<file path="src/rtl/alu_arbiter_pkg.sv">
// Shared definitions for the two-requester ALU arbiter: op codes, FSM states, ALU evaluation.
// Latency: n/a (package only).
// Backpressure: n/a (package only).
package alu_arb_pkg;

    localparam logic [1:0] OP_ADD = 2'b00;
    localparam logic [1:0] OP_SUB = 2'b01;
    localparam logic [1:0] OP_MUL = 2'b10;
    localparam logic [1:0] OP_DIV = 2'b11;

    // Divide-by-zero has no quotient; all-ones marks it and is passed through untouched.
    localparam logic [7:0] DIV0_RESULT = 8'hFF;

    typedef enum logic [1:0] {
        IDLE = 2'd0,
        EXEC = 2'd1,
        RESP = 2'd2
    } state_t;

    // 4-bit operands, 8-bit result. Sub wraps in 8-bit two's complement,
    // mul keeps the full product, div zero-extends the 4-bit quotient.
    function automatic logic [7:0] alu_eval(input logic [3:0] a,
                                            input logic [3:0] b,
                                            input logic [1:0] op);
        logic [7:0] a_ext;
        logic [7:0] b_ext;
        logic [7:0] res;
        a_ext = {4'h0, a};
        b_ext = {4'h0, b};
        res   = 8'h00;
        case (op)
            OP_ADD: res = a_ext + b_ext;
            OP_SUB: res = a_ext - b_ext;
            OP_MUL: res = a_ext * b_ext;
            OP_DIV: begin
                if (b == 4'h0) begin
                    res = DIV0_RESULT;
                end else begin
                    res = {4'h0, a / b};
                end
            end
            default: res = 8'h00;
        endcase
        return res;
    endfunction

endpackage

</file>
<file path="src/rtl/alu_arbiter_if.sv">
// Request and response channels between the command sources, the consumer and the arbiter.
// Latency: n/a (wiring only).
// Backpressure: valid/ready on both requests and the response channel.
interface alu_arbiter_if;

    logic       r0_valid;
    logic       r0_ready;
    logic [3:0] r0_a;
    logic [3:0] r0_b;
    logic [1:0] r0_op;

    logic       r1_valid;
    logic       r1_ready;
    logic [3:0] r1_a;
    logic [3:0] r1_b;
    logic [1:0] r1_op;

    logic       rsp_valid;
    logic       rsp_ready;
    logic       rsp_id;
    logic [7:0] rsp_result;

    logic       busy;

    // Arbiter side: consumes requests, produces the response.
    modport slave (
        input  r0_valid, r0_a, r0_b, r0_op,
        input  r1_valid, r1_a, r1_b, r1_op,
        input  rsp_ready,
        output r0_ready, r1_ready,
        output rsp_valid, rsp_id, rsp_result,
        output busy
    );

    // Requester / consumer side.
    modport master (
        output r0_valid, r0_a, r0_b, r0_op,
        output r1_valid, r1_a, r1_b, r1_op,
        output rsp_ready,
        input  r0_ready, r1_ready,
        input  rsp_valid, rsp_id, rsp_result,
        input  busy
    );

endinterface

</file>
<file path="src/rtl/alu_arbiter_alu.sv">
// Shared 4-bit ALU core: add/sub/mul/div with an 8-bit registered result.
// Latency: one cycle from operands to result.
// Backpressure: none; evaluates every cycle, caller holds operands stable.
module alu_arbiter_alu
    import alu_arb_pkg::*;
(
    input  logic       clk,
    input  logic       rst,
    input  logic [3:0] a,
    input  logic [3:0] b,
    input  logic [1:0] op,
    output logic [7:0] result
);

    // Register the evaluated result each cycle; reset clears it.
    always_ff @(posedge clk) begin
        if (rst) begin
            result <= 8'h00;
        end else begin
            result <= alu_eval(a, b, op);
        end
    end

endmodule

</file>
<file path="src/rtl/alu_arbiter.sv">
// Round-robin arbiter/sequencer for two requesters sharing one ALU, held response channel.
// Latency: accept at T, EXEC at T+1, response valid at T+2; one op per 3 cycles peak.
// Backpressure: response held until rsp_ready; no request accepted outside IDLE.
module alu_arbiter
    import alu_arb_pkg::*;
(
    input  logic           clk,
    input  logic           rst,
    alu_arbiter_if.slave   bus
);

    state_t     state;
    logic       last;        // requester granted most recently; 1 after reset so r0 wins first
    logic [3:0] a_q;
    logic [3:0] b_q;
    logic [1:0] op_q;
    logic       id_q;
    logic       rsp_valid_q;
    logic       busy_q;
    logic [7:0] alu_result;
    logic       gnt0;
    logic       gnt1;
    logic       acc0;
    logic       acc1;

    // Round-robin choice: a lone requester wins, on contention the one not served last wins.
    always_comb begin
        gnt0 = 1'b0;
        gnt1 = 1'b0;
        if (bus.r0_valid && bus.r1_valid) begin
            gnt0 = last;
            gnt1 = ~last;
        end else begin
            gnt0 = bus.r0_valid;
            gnt1 = bus.r1_valid;
        end
    end

    // Readies only open in IDLE and are held off while reset is asserted.
    assign acc0 = (state == IDLE) && !rst && gnt0;
    assign acc1 = (state == IDLE) && !rst && gnt1;

    assign bus.r0_ready = acc0;
    assign bus.r1_ready = acc1;

    // The ALU output register doubles as the response data holder: operands are
    // frozen from the accept until the next accept, so the result cannot move in RESP.
    assign bus.rsp_result = alu_result;
    assign bus.rsp_valid  = rsp_valid_q;
    assign bus.rsp_id     = id_q;
    assign bus.busy       = busy_q;

    // Sequencer FSM: latch on accept, one ALU cycle, then hold the response.
    always_ff @(posedge clk) begin
        if (rst) begin
            state       <= IDLE;
            last        <= 1'b1;
            a_q         <= 4'h0;
            b_q         <= 4'h0;
            op_q        <= OP_ADD;
            id_q        <= 1'b0;
            rsp_valid_q <= 1'b0;
            busy_q      <= 1'b0;
        end else begin
            case (state)
                IDLE: begin
                    if (acc0) begin
                        a_q    <= bus.r0_a;
                        b_q    <= bus.r0_b;
                        op_q   <= bus.r0_op;
                        id_q   <= 1'b0;
                        last   <= 1'b0;
                        state  <= EXEC;
                        busy_q <= 1'b1;
                    end else if (acc1) begin
                        a_q    <= bus.r1_a;
                        b_q    <= bus.r1_b;
                        op_q   <= bus.r1_op;
                        id_q   <= 1'b1;
                        last   <= 1'b1;
                        state  <= EXEC;
                        busy_q <= 1'b1;
                    end
                end
                EXEC: begin
                    state       <= RESP;
                    rsp_valid_q <= 1'b1;
                end
                RESP: begin
                    if (bus.rsp_ready) begin
                        state       <= IDLE;
                        rsp_valid_q <= 1'b0;
                        busy_q      <= 1'b0;
                    end
                end
                default: begin
                    state       <= IDLE;
                    rsp_valid_q <= 1'b0;
                    busy_q      <= 1'b0;
                end
            endcase
        end
    end

    alu_arbiter_alu u_alu (
        .clk    (clk),
        .rst    (rst),
        .a      (a_q),
        .b      (b_q),
        .op     (op_q),
        .result (alu_result)
    );

endmodule

</file>
<file path="src/flat_wrapper.sv">
// flat-port wrapper written by rule: the top's interface ports become plain ports
module alu_arbiter_flat import alu_arb_pkg::*;
  (clk, rst, bus_r0_valid, bus_r0_a, bus_r0_b, bus_r0_op, bus_r1_valid, bus_r1_a, bus_r1_b, bus_r1_op, bus_rsp_ready, bus_r0_ready, bus_r1_ready, bus_rsp_valid, bus_rsp_id, bus_rsp_result, bus_busy);
  alu_arbiter_if bus_i ();
  input  logic clk;
  input  logic rst;
  input wire logic [$bits(bus_i.r0_valid)-1:0] bus_r0_valid;
  input wire logic [$bits(bus_i.r0_a)-1:0] bus_r0_a;
  input wire logic [$bits(bus_i.r0_b)-1:0] bus_r0_b;
  input wire logic [$bits(bus_i.r0_op)-1:0] bus_r0_op;
  input wire logic [$bits(bus_i.r1_valid)-1:0] bus_r1_valid;
  input wire logic [$bits(bus_i.r1_a)-1:0] bus_r1_a;
  input wire logic [$bits(bus_i.r1_b)-1:0] bus_r1_b;
  input wire logic [$bits(bus_i.r1_op)-1:0] bus_r1_op;
  input wire logic [$bits(bus_i.rsp_ready)-1:0] bus_rsp_ready;
  output wire logic [$bits(bus_i.r0_ready)-1:0] bus_r0_ready;
  output wire logic [$bits(bus_i.r1_ready)-1:0] bus_r1_ready;
  output wire logic [$bits(bus_i.rsp_valid)-1:0] bus_rsp_valid;
  output wire logic [$bits(bus_i.rsp_id)-1:0] bus_rsp_id;
  output wire logic [$bits(bus_i.rsp_result)-1:0] bus_rsp_result;
  output wire logic [$bits(bus_i.busy)-1:0] bus_busy;
  assign bus_i.r0_valid = bus_r0_valid;
  assign bus_i.r0_a = bus_r0_a;
  assign bus_i.r0_b = bus_r0_b;
  assign bus_i.r0_op = bus_r0_op;
  assign bus_i.r1_valid = bus_r1_valid;
  assign bus_i.r1_a = bus_r1_a;
  assign bus_i.r1_b = bus_r1_b;
  assign bus_i.r1_op = bus_r1_op;
  assign bus_i.rsp_ready = bus_rsp_ready;
  assign bus_r0_ready = bus_i.r0_ready;
  assign bus_r1_ready = bus_i.r1_ready;
  assign bus_rsp_valid = bus_i.rsp_valid;
  assign bus_rsp_id = bus_i.rsp_id;
  assign bus_rsp_result = bus_i.rsp_result;
  assign bus_busy = bus_i.busy;
  alu_arbiter u_core (.clk(clk), .rst(rst), .bus(bus_i));
endmodule
</file>
<file path="config.mk">
export PLATFORM = ihp-sg13g2
export DESIGN_NAME = alu_arbiter_flat
export DESIGN_NICKNAME = d
export VERILOG_FILES = /design/src/rtl/alu_arbiter_pkg.sv /design/src/rtl/alu_arbiter_if.sv /design/src/rtl/alu_arbiter_alu.sv /design/src/rtl/alu_arbiter.sv /design/src/flat_wrapper.sv
export SDC_FILE = /design/constraint.sdc
export NUM_CORES = 1
export LEC_CHECK = 0
export BUFFER_PORTS_ARGS = -buffer_cell sg13g2_buf_2
export CORE_ASPECT_RATIO = 1.75
export CORE_MARGIN = 22
export CORE_UTILIZATION = 55
export DETAILED_ROUTE_END_ITERATION = 8
export PLACE_DENSITY = 0.83
export SETUP_SLACK_MARGIN = 0.05
export SLEW_MARGIN = 20
export SYNTH_ARGS = -nofsm -noshare
export SYNTH_HDL_FRONTEND = slang
export SYNTH_SLANG_ARGS = --single-unit
</file>
<file path="constraint.sdc">
create_clock -name clk -period 3.1 [get_ports clk]
set_input_delay 0.155 -clock clk [delete_from_list [all_inputs] [get_ports clk]]
set_output_delay 0.155 -clock clk [all_outputs]
set_load 0.02 [all_outputs]
</file>
**Yosys cells after proc, flatten, opt, wreduce, memory -nomap -nowiden**

Index checks and enable logic that the tools add are counted.

- Bits of input ports: 25
- Output and inout port bits: 13
- Logic and storage cells: 56
- Register bits: 24

- Multiply operators: 1
- Eq/ne operators: 7
- Mux-type cells: 20
- Add/subtract/negate cells: 2
- Bitwise operators: 3
- Reduce and logical (&&, ||, !) cells: 13
- Div/mod/pow operators: 1

Operators by type and width:

| kind | number |
|---|---|
| $pmux 8 s4 | 1 |
| $mux 4 | 4 |
| $mux 2 | 5 |
| $mul 4x4->8 | 1 |
| $mux 8 | 1 |
| $eq 2x2->1 const B | 3 |
| $mux 1 | 6 |
| $pmux 1 s3 | 2 |
| $pmux 2 s3 | 1 |
| $reduce_and 2->1 | 3 |
| $add 4x4->5 | 1 |
| $sub 4x4->5 | 1 |
| $div 4x4->4 | 1 |
| $eq 2x1->1 const B | 2 |
| $logic_and 1x1->1 | 4 |
| $logic_not 2->1 | 2 |
| $logic_not 4->1 | 1 |
| $ne 3x3->1 const B | 1 |
| $not 1->1 | 3 |
| $reduce_and 3->1 | 1 |
| $ne 2x2->1 const B | 1 |
| $reduce_bool 2->1 | 1 |
| $logic_not 1->1 | 1 |

**Logic depth before layout (Yosys ltp)**

Gate-level depths: netlist of run 1.

- Depth after elaboration: 6
- Gate-level depth with buffers: 10
- Depth with buffers taken out: 8

**Hierarchy**

From an unflattened synthesis of run 1, not the netlist that was laid out.

- Cells, all modules: 318
- Area, all modules: 4075.1 um2

Modules (own cells, without submodules):

| module | area each (um2) | sequential area each (um2) | times used | cells an instance |
|---|---|---|---|---|
| alu_arbiter_alu | 2638.1 | 391.9 | 1 | 233 |
| alu_arbiter | 1437.0 | 783.8 | 1 | 85 |

**Worst setup path before layout of run 1**

No wires, ideal clock.

- Path type: register to register
- Start: register u_core.a_q[1]
- End: register u_core.u_alu.result[6]
- Required time: 2.975 ns
- Arrival: 1.153 ns
- Library setup time: 0.125 ns
- Path buffers: 1
- Slack: 1.822 ns
- Cell stages (with the launch flop): 10
- Clock period less this slack: 1.278 ns
- Cell sequence: dfrbpq_1 > buf_8 > nand2_1 > nor3_1 > a21oi_1 > nor4_1 > nor2_1 > a221oi_1 > nand2b_1 > nand3_1

- Word-level cells in the longest chain between the ends: 2
- Elaborated cells between the ends (all ways): 3
- Classes of those cells: 1 x add/sub; 1 x mul; 1 x mux

RTL lines:

| what | line | RTL |
|---|---|---|
| start, declared | alu_arbiter.sv:14 | `logic [3:0] a_q;` |
| start signal, assigned | alu_arbiter.sv:68 | `a_q <= bus.r0_a;` |
| start signal, assigned | alu_arbiter.sv:76 | `a_q <= bus.r1_a;` |
| $mul 4x4->8 or $sub 4x4->5 (tied branches) | alu_arbiter_pkg.sv:34, alu_arbiter_pkg.sv:33 |  |
| $pmux 8 s4 (*) | alu_arbiter_pkg.sv:31 | `case (op)` |
| end signal, assigned | alu_arbiter_alu.sv:20 | `result <= alu_eval(a, b, op);` |
| end, declared | alu_arbiter_alu.sv:12 | `output logic [7:0] result` |

Mark *: on every way between the ends. The rest lies on a longest branch, timed or not.
A chain may end at the register's enable or synchronous reset.

**Worst setup path after layout of run 1**

- Start: register u_core.b_q[1]
- End: register u_core.u_alu.result[6]

- Word-level cells in the longest chain between the ends: 3
- Elaborated cells between the ends (all ways): 5
- Classes of those cells: 1 x add/sub; 1 x mul; 2 x mux; 1 x reduce/logical

RTL lines:

| what | line | RTL |
|---|---|---|
| start, declared | alu_arbiter.sv:15 | `logic [3:0] b_q;` |
| start signal, assigned | alu_arbiter.sv:69 | `b_q <= bus.r0_b;` |
| start signal, assigned | alu_arbiter.sv:77 | `b_q <= bus.r1_b;` |
| parallel branches: the longest is 2 deep, another holds $mul 4x4->8 | -- |  |
| $pmux 8 s4 (*) | alu_arbiter_pkg.sv:31 |  |

Every way passes the cells marked *.

==> reports/results.ini, run 1 <==
[status]
status=completed

[cts]
cts.repair.resized=0
clk_path_buf_depth=2
cts.sinks=24
postCtsHoldBufs=0
postCtsSetupRepairBufs=0
htree_levels=2
clock_latency_ns=0.19
numCtsBuffers=5
clockRootBuffer=buf_4
clk_pin_slew_ns=0.05
tritoncts=done

[logic_synthesis]
avgSynthCellArea_um2=12.26
synth_cell_types=30
syn_inst=357
synth_warnings=1
yosysSeqAreaShare=0.2686
syn_area_mm2=0.004378
ys_ff_latch=24

[sta]
rsz0062_at_grt=no
drv_fanout=0
hold_violations=0
final_max_slew_viol_count=0
period_share=0.5808
fmaxAchievable_mhz=555.4
worst_pin_slew_ns=0.3270
fin_skew_ns=0.006170
slew_headroom=0.8696
tns_ns=0
finalSetupViolCount=0
min_period_ns=1.800

[worst_setup_path]
regToRegStartpoint=u_core.b_q[1]
cp-startpoint=u_core.b_q[1]
cp.required_ns=3.17
cp_top_family=simple AND/OR/NAND/NOR gates
crit_type=flop to flop
slowest_delay_ns=0.25
crit_path_top_delay_cell=dfrbpq_1
crit_chain=buf_1 > buf_1 > and2_1 > a22oi_1 > nor4_1 > nor2_1 > a221oi_1 > nand2b_1 > nand3_1
crit_top_cell=buf_1
cp-start-kind=flop
worstPathMaxFanout=8
end_kind=flop
path_buf_inv=2
arrival_ns=1.87

[global_routing]
grtUsageTotal=0.07596
grt_max_degree=9
grt_antenna_before_repair=0
grt_pass1_vias=2414
grt_overflow=0
grt_pass1_wl_um=15360

[place]
place_congestion=0.5171
post_dp_cell_area_mm2=0.004797
portBuffers=37
dp.cells=422
place_hpwl_um=7923

[worst_hold_path]
hp-class=input pin to flop
min-delay-start=bus_r0_a[3]

[floorplanning]
core_mm2=0.007875
fp.dieArea_mm2=0.01806
start_util=0.5560
die_width_um=111.4
nWellTaps=0
fp.dieH_um=162.0
boundaryPins=38
rows=31

[route]
avgViaCountPerCell=6.464
dr.pass1.iters=4
drc=0
wirelength_um=9714
post_drt_wl_per_cell_um=22.75
drtAntennaViolNets=0
num_vias=2760
drtIter0Drc=354

[cells_and_area]
seq_area_mm2=0.001176
drive_gt1_frac=0.1007
final_cell_mix=nor2_1 (51), buf_2 (37), nand2_1 (36), buf_1 (36), o21ai_1 (35)
finalNonFillerCells=427
area_growth_pct=11.23
fillers=454
diodes=0
final_cell_area_mm2=0.004870
fin_nets=454
layout_commonest_cell=nor2_1
multi_input_area_mm2=0.002780
fin_util=0.6184

[power_and_ir_drop]
p_leak_uw=0.2026
vdd_drop_max_mv=2.019
powerDensity_mw_per_mm2=182.2

[run]
max_cap_violations=0

[stage by stage]
step	setup WS [ns]	power [uW]	hold slack [ns]
2_1_floorplan	1.822	696.9	0.2768
3_3_place_gp	1.401	752.6	0.2952
3_5_place_dp	1.369	759.1	0.3043
4_1_cts	1.350	888.4	0.1370
5_1_grt	1.189	934.5	0.1417
6_report	1.300	887.0	0.1471
[metal layers]
layer / share of wire / track usage / vias to the layer above / wire length (um)
Metal2: 0.56 / 0.2436 / 1212 / 5473
Metal3: 0.33 / 0.07979 / 169 / 3237
Metal5: 0 / 0 / - / 0
Metal4: 0.10 / 0.003499 / 0 / 1003
Metal1: - / - / 1379 / -
[worst min-delay path, stage by stage]
cell,delay (ns)
buf_2,0.06
nor2_1,0.06
nor3_1,0.04
[cell usage after synthesis]
library cell | number | share of area
nor2_1 | 51 | 0.085
a221oi_1 | 13 | 0.043
mux2_1 | 6 | 0.025
xor2_1 | 1 | 0.0033
o21ai_1 | 35 | 0.073
or2_1 | 3 | 0.0062
nor3_1 | 16 | 0.033
and3_1 | 3 | 0.0087
tiehi | 1 | 0.0017
nand2_1 | 36 | 0.060
a21o_1 | 9 | 0.026
or3_1 | 3 | 0.0087
nand3b_1 | 2 | 0.0058
buf_4 | 3 | 0.0099
buf_2 | 9 | 0.019
nand2b_2 | 1 | 0.0033
xnor2_1 | 13 | 0.043
nand2b_1 | 17 | 0.035
buf_8 | 5 | 0.027
inv_1 | 13 | 0.016
dfrbpq_1 | 24 | 0.27
nand3_1 | 14 | 0.029
buf_1 | 14 | 0.023
nor4_1 | 5 | 0.012
and4_1 | 3 | 0.0099
a21oi_1 | 23 | 0.048
nor2b_1 | 10 | 0.021
nand4_1 | 8 | 0.020
and2_1 | 7 | 0.015
a22oi_1 | 9 | 0.022
[final cells by class]
cell class              count  share of cell area
clock buffers               5             0.01490
inverters                  13             0.01453
multi-input cells         288              0.5708
flip-flops and latches     24              0.2414
tie cells                  24             0.03577
repair buffers             73              0.1226
[power breakdown]
group / internal (uW) / switching, uW / total (uW)
combinational: 109 / 172 / 281
sequential: 460 / 18.2 / 478
clock: 59.6 / 68.7 / 128
[sequential cells by signal (all words and copies together) (netlist names)]
register	count
u_core.a_q	4
u_core.b_q	4
u_core.bus.busy	1
u_core.bus.rsp_id	1
u_core.bus.rsp_valid	1
u_core.last	1
u_core.op_q	2
u_core.state	2
u_core.u_alu.result	8
[cell families after synthesis]
family,share of synthesized area
AO/OA/AOI/OAI,0.2117
XOR/XNOR,0.04642
buffers and inverters,0.09491
flip-flops,0.2686
multiplexers,0.02487
other,0.001658
AND/OR/NAND/NOR,0.3519
[worst paths after layout]
path                                 end  slack [ns]  depth (start not counted)
hold reg to reg        u_core.bus.rsp_id        0.32                          2
hold / removal             u_core.a_q[3]        0.15                          3
setup / recovery  u_core.u_alu.result[6]        1.30                          9
setup reg to reg  u_core.u_alu.result[6]        1.30                          9
Note: power is estimated with default switching activity, not from simulation.
==> run 2: changes to the inputs <==
- clock period: 3.1 -> 1.7 ns (I/O delays scaled with it)
==> reports/results.ini, run 2 (same netlist as run 1, synthesis figures left out) <==
[worst_setup_path]
slowest_delay_ns=0.26
cp-start-kind=flop
end_kind=flop
crit_type=flop to flop
cp.required_ns=1.77
r2r_slack_ns=0.12
worstPathMaxFanout=7
path_buf_inv=2
crit_path_top_delay_cell=dfrbpq_1
arrival_ns=1.66
regToRegStartpoint=u_core.b_q[2]
crit_chain=buf_2 > buf_1 > and4_1 > a22oi_1 > o21ai_1 > nand2_1 > a221oi_1 > nand2b_1 > nand3_1
reg2reg_depth=9
r2r-end=u_core.u_alu.result[6]
cp_top_family=simple AND/OR/NAND/NOR gates

[cts]
clockRootBuffer=buf_4
tritoncts=done
clk_pin_slew_ns=0.05
clock_latency_ns=0.19
htree_levels=2
postCtsHoldBufs=0
numCtsBuffers=5
cts.sinks=24
clk_path_buf_depth=2

[route]
dr.pass1.iters=5
drtIter0Drc=282
post_drt_wl_per_cell_um=22.57
wl_metal3_um=3293
wl_metal4_um=1399
wirelength_um=10020
wl_metal2_um=5312
avgViaCountPerCell=6.441
drc=0
num_vias=2860
drtAntennaViolNets=0

[cells_and_area]
drive_gt1_frac=0.1126
largest_register_ff_count=8
diodes=0
final_cell_mix=nor2_1 (51), buf_1 (48), buf_2 (41)
reg_top3=u_core.u_alu.result: 8 flops, u_core.a_q: 4 flops, u_core.b_q: 4 flops
fin_nets=471
fillers=470
regMostFlops=u_core.u_alu.result
seq_area_mm2=0.001178
layout_commonest_cell=nor2_1
area_growth_pct=14.71
multi_input_area_mm2=0.002783

[floorplanning]
rows=31
die_width_um=111.4
fp.dieH_um=162.0
boundaryPins=38
core_mm2=0.007875
start_util=0.5560
nWellTaps=0
fp.dieArea_mm2=0.01806

[place]
place_hpwl_um=8303
place_congestion=0.5139
portBuffers=37

[power_and_ir_drop]
netSwitchingFraction=0.2890
p_seq_frac=0.534
combPwrFrac=0.323
vdd_drop_max_mv=5.635
intPower_uw=1163
p_leak_uw=0.1922
p_switching_uw=473.1
powerDensity_mw_per_mm2=325.9
p_clk_frac=0.143

[global_routing]
grt_max_degree=9
grt_antenna_before_repair=0
grt_pass1_vias=2515
grt_overflow=0
grtUsageTotal=0.07902
grt_pass1_wl_um=15880

[sta]
fin_skew_ns=0.002765
rsz0062_at_grt=no
slew_headroom=0.8848
hold-worst-slack_ns=0.07607
min_period_ns=1.583
drv_fanout=0
worst_pin_slew_ns=0.2888
finalSetupViolCount=0
final_max_slew_viol_count=0
hold_violations=0
tns_ns=0
period_share=0.9315
fmaxAchievable_mhz=631.5

[status]
status=completed

[worst_hold_path]
hold_depth=3
hp-class=input pin to flop
min-delay-start=bus_r0_a[0]
whs_endpoint=u_core.a_q[0]

[run]
max_cap_violations=0

## run 2: changes by cell type in the layout (fill, tap and decap cells not counted)
cell | previous run | this run
dfrbpq_2 | 0 | 1
nor2b_2 | 0 | 1
nor2b_1 | 10 | 9
buf_8 | 0 | 1
dfrbpq_1 | 24 | 23
buf_1 | 36 | 48
buf_2 | 37 | 41
## run 2: layout make-up
| class | instances | share of cell area |
|---|---|---|
| Timing Repair Buffer | 90 | 0.1481 |
| Tie cell | 24 | 0.03468 |
| Clock buffer | 5 | 0.01445 |
| Sequential cell | 24 | 0.2345 |
| Multi-Input combinational cell | 288 | 0.5542 |
| Inverter | 13 | 0.01409 |
## run 2: per-layer routing
| layer | GRT usage | part of all wire | up-vias |
|---|---|---|---|
| Metal2 | 0.2447 | 0.53 | 1232 |
| Metal5 | 0 | 0.0016 | - |
| Metal3 | 0.08480 | 0.33 | 212 |
| Metal1 | - | - | 1413 |
| Metal4 | 0.009960 | 0.14 | 3 |
## run 2: power groups by stage
stage	combinational, uW	sequential (uW)	clock [uW]
global placement	511	881	0
detailed placement	521	882	0
global route	588	877	269
finish	529	874	234
CTS	523	872	246
floorplan	390	881	0
## run 2: worst max path at each step
stage,start,endpoint,slack [ns],depth (start not counted)
finish,u_core.b_q[2],u_core.u_alu.result[6],0.12,9
global route,u_core.a_q[1],u_core.u_alu.result[1],0.05,10
CTS,u_core.b_q[2],u_core.u_alu.result[6],0.13,9
detailed placement,u_core.b_q[2],u_core.u_alu.result[6],0.14,9
global placement,u_core.b_q[2],u_core.u_alu.result[4],0.20,8
floorplan,u_core.a_q[1],u_core.u_alu.result[6],0.42,9
## run 2: worst min-delay path, cell delays in order
cell and delay (ns):
buf_2 0.06, nor2_1 0.06, nor3_1 0.04
## run 2: what timing repair did
action	4_1_cts	5_1_grt
setup buffers	0	1
resized for setup	0	4
endpoints found under the setup margin	0	4
## run 2: through the flow
stage / total power (uW) / area [um^2] / worst slack, ns / std cells / utilization
6_report: 1637 / 5022 / 0.1165 / 444 / 0.6378
5_1_grt: 1733 / 5022 / 0.05024 / 444 / 0.6378
4_1_cts: 1640 / 5006 / 0.1254 / 443 / 0.6357
3_5_place_dp: 1403 / 4933 / 0.1356 / 438 / 0.6265
3_3_place_gp: 1391 / 4933 / 0.1952 / 438 / 0.6265
2_1_floorplan: 1271 / 4545 / 0.4217 / 380 / -
==> run 3: changes to the inputs <==
- CORE_UTILIZATION: 55 -> 41
- PLACE_DENSITY: 0.83 -> 0.66
- SLEW_MARGIN: 20 -> 0
==> reports/results.ini, run 3 (same netlist as run 1, synthesis figures left out) <==
[status]
status=completed

[sta]
min_period_ns=1.520
slew_headroom=0.8936
fin_skew_ns=0.005110
final_max_slew_viol_count=0
drv_fanout=0
tns_ns=0
hold_violations=0
rsz0062_at_grt=no
worst_pin_slew_ns=0.2667
finalSetupViolCount=0
period_share=0.8941
fmaxAchievable_mhz=657.9

[power_and_ir_drop]
powerDensity_mw_per_mm2=327.4
p_clk_frac=0.149
p_leak_uw=0.3464
netSwitchingFraction=0.2952
combPwrFrac=0.320
intPower_uw=1159
p_seq_frac=0.531
p_switching_uw=485.4
vdd_drop_max_mv=22.25

[worst_hold_path]
hold_depth=2
hp-class=input pin to flop
min-delay-start=rst
whs_endpoint=u_core.state[1]

[global_routing]
grt_antenna_before_repair=0
grt_pass1_vias=2534
grtUsageTotal=0.06493
grt_overflow=0
grt_max_degree=9
grt_pass1_wl_um=15980

[cts]
numCtsBuffers=5
clock_latency_ns=0.20
cts.sinks=24
postCtsHoldBufs=0
clk_pin_slew_ns=0.05
clk_path_buf_depth=2
htree_levels=2
clockRootBuffer=buf_4
tritoncts=done

[route]
drtIter0Drc=162
avgViaCountPerCell=6.260
wl_metal3_um=3705
num_vias=2773
drtAntennaViolNets=0
drc=0
post_drt_wl_per_cell_um=22.89
wl_metal2_um=5668
wl_metal4_um=765
wirelength_um=10140
dr.pass1.iters=4

[cells_and_area]
layout_commonest_cell=nor2_1
multi_input_area_mm2=0.002805
largest_register_ff_count=8
area_growth_pct=14.71
fillers=640
final_cell_area_mm2=0.005022
diodes=0
drive_gt1_frac=0.1174
fin_nets=470
seq_area_mm2=0.001178
regMostFlops=u_core.u_alu.result
reg_top3=u_core.u_alu.result: 8 flops, u_core.a_q: 4 flops, u_core.b_q: 4 flops
final_cell_mix=nor2_1 (50), buf_1 (47), buf_2 (42)

[worst_setup_path]
regToRegStartpoint=u_core.b_q[1]
reg2reg_depth=10
end_kind=flop
r2r_slack_ns=0.18
crit_type=flop to flop
cp.required_ns=1.78
worstPathMaxFanout=8
cp_top_family=compound AO/OA/AOI/OAI gates
crit_path_top_delay_cell=dfrbpq_2
arrival_ns=1.60
slowest_delay_ns=0.23
crit_chain=buf_1 > buf_2 > nor2b_1 > a21oi_1 > o21ai_1 > buf_1 > xnor2_1 > a22oi_1 > a21o_1 > a21oi_1
path_buf_inv=3
r2r-end=u_core.u_alu.result[3]
cp-start-kind=flop

[floorplanning]
core_mm2=0.01029
rows=35
die_width_um=122.1
fp.dieH_um=180.7
start_util=0.4256
fp.dieArea_mm2=0.02207
boundaryPins=38
nWellTaps=0

[run]
max_cap_violations=0

[place]
portBuffers=37
place_congestion=0.5052
post_dp_cell_area_mm2=0.004906
place_hpwl_um=8351

## run 3: cell count changes in the layout (fill, tap and decap cells not counted), sizes merged
cell  delta
buf      -1
## run 3: metal layers
layer / up-vias / global-route usage / share of wire
Metal1: 1412 / - / -
Metal2: 1234 / 0.1890 / 0.56
Metal5: - / 0 / 0
Metal4: 0 / 0.001249 / 0.075
Metal3: 127 / 0.08041 / 0.37
## run 3: power by group through the flow
stage | sequential, uW | clock (uW) | combinational, uW
floorplan | 881 | 0 | 390
global placement | 880 | 0 | 514
detailed placement | 882 | 0 | 519
CTS | 870 | 268 | 521
global route | 876 | 283 | 584
finish | 872 | 246 | 526
## run 3: how the worst max path moves through the flow
| stage | startpoint | endpoint | slack, ns | cells past startpoint |
|---|---|---|---|---|
| finish | u_core.b_q[1] | u_core.u_alu.result[3] | 0.18 | 10 |
| global placement | u_core.b_q[1] | u_core.u_alu.result[7] | 0.17 | 11 |
| detailed placement | u_core.b_q[1] | u_core.u_alu.result[7] | 0.15 | 11 |
| CTS | u_core.b_q[1] | u_core.u_alu.result[6] | 0.12 | 10 |
| floorplan | u_core.a_q[1] | u_core.u_alu.result[6] | 0.42 | 9 |
| global route | u_core.a_q[2] | u_core.u_alu.result[6] | 0.05 | 9 |
## run 3: final cells by class
cell class	instances	share of cell area
inverters	13	0.01409
clock buffers	5	0.01445
multi-input cells	288	0.5585
repair buffers	89	0.1438
flip-flops and latches	24	0.2345
tie cells	24	0.03468
## run 3: metrics by stage
step           cells  setup WS [ns]  utilization  total power (uW)  hold WS [ns]
2_1_floorplan    380         0.4217            -              1271        0.2068
4_1_cts          441         0.1212       0.4840              1659       0.02676
3_3_place_gp     436         0.1659       0.4769              1393        0.2514
5_1_grt          443        0.05117       0.4882              1743       0.03105
6_report         443         0.1800       0.4882              1644       0.04193
3_5_place_dp     436         0.1530       0.4769              1401        0.2521
## run 3: timing repair
action,4_1_cts,5_1_grt
setup buffers,0,2
resized for setup,0,5
endpoints found under the setup margin,0,7
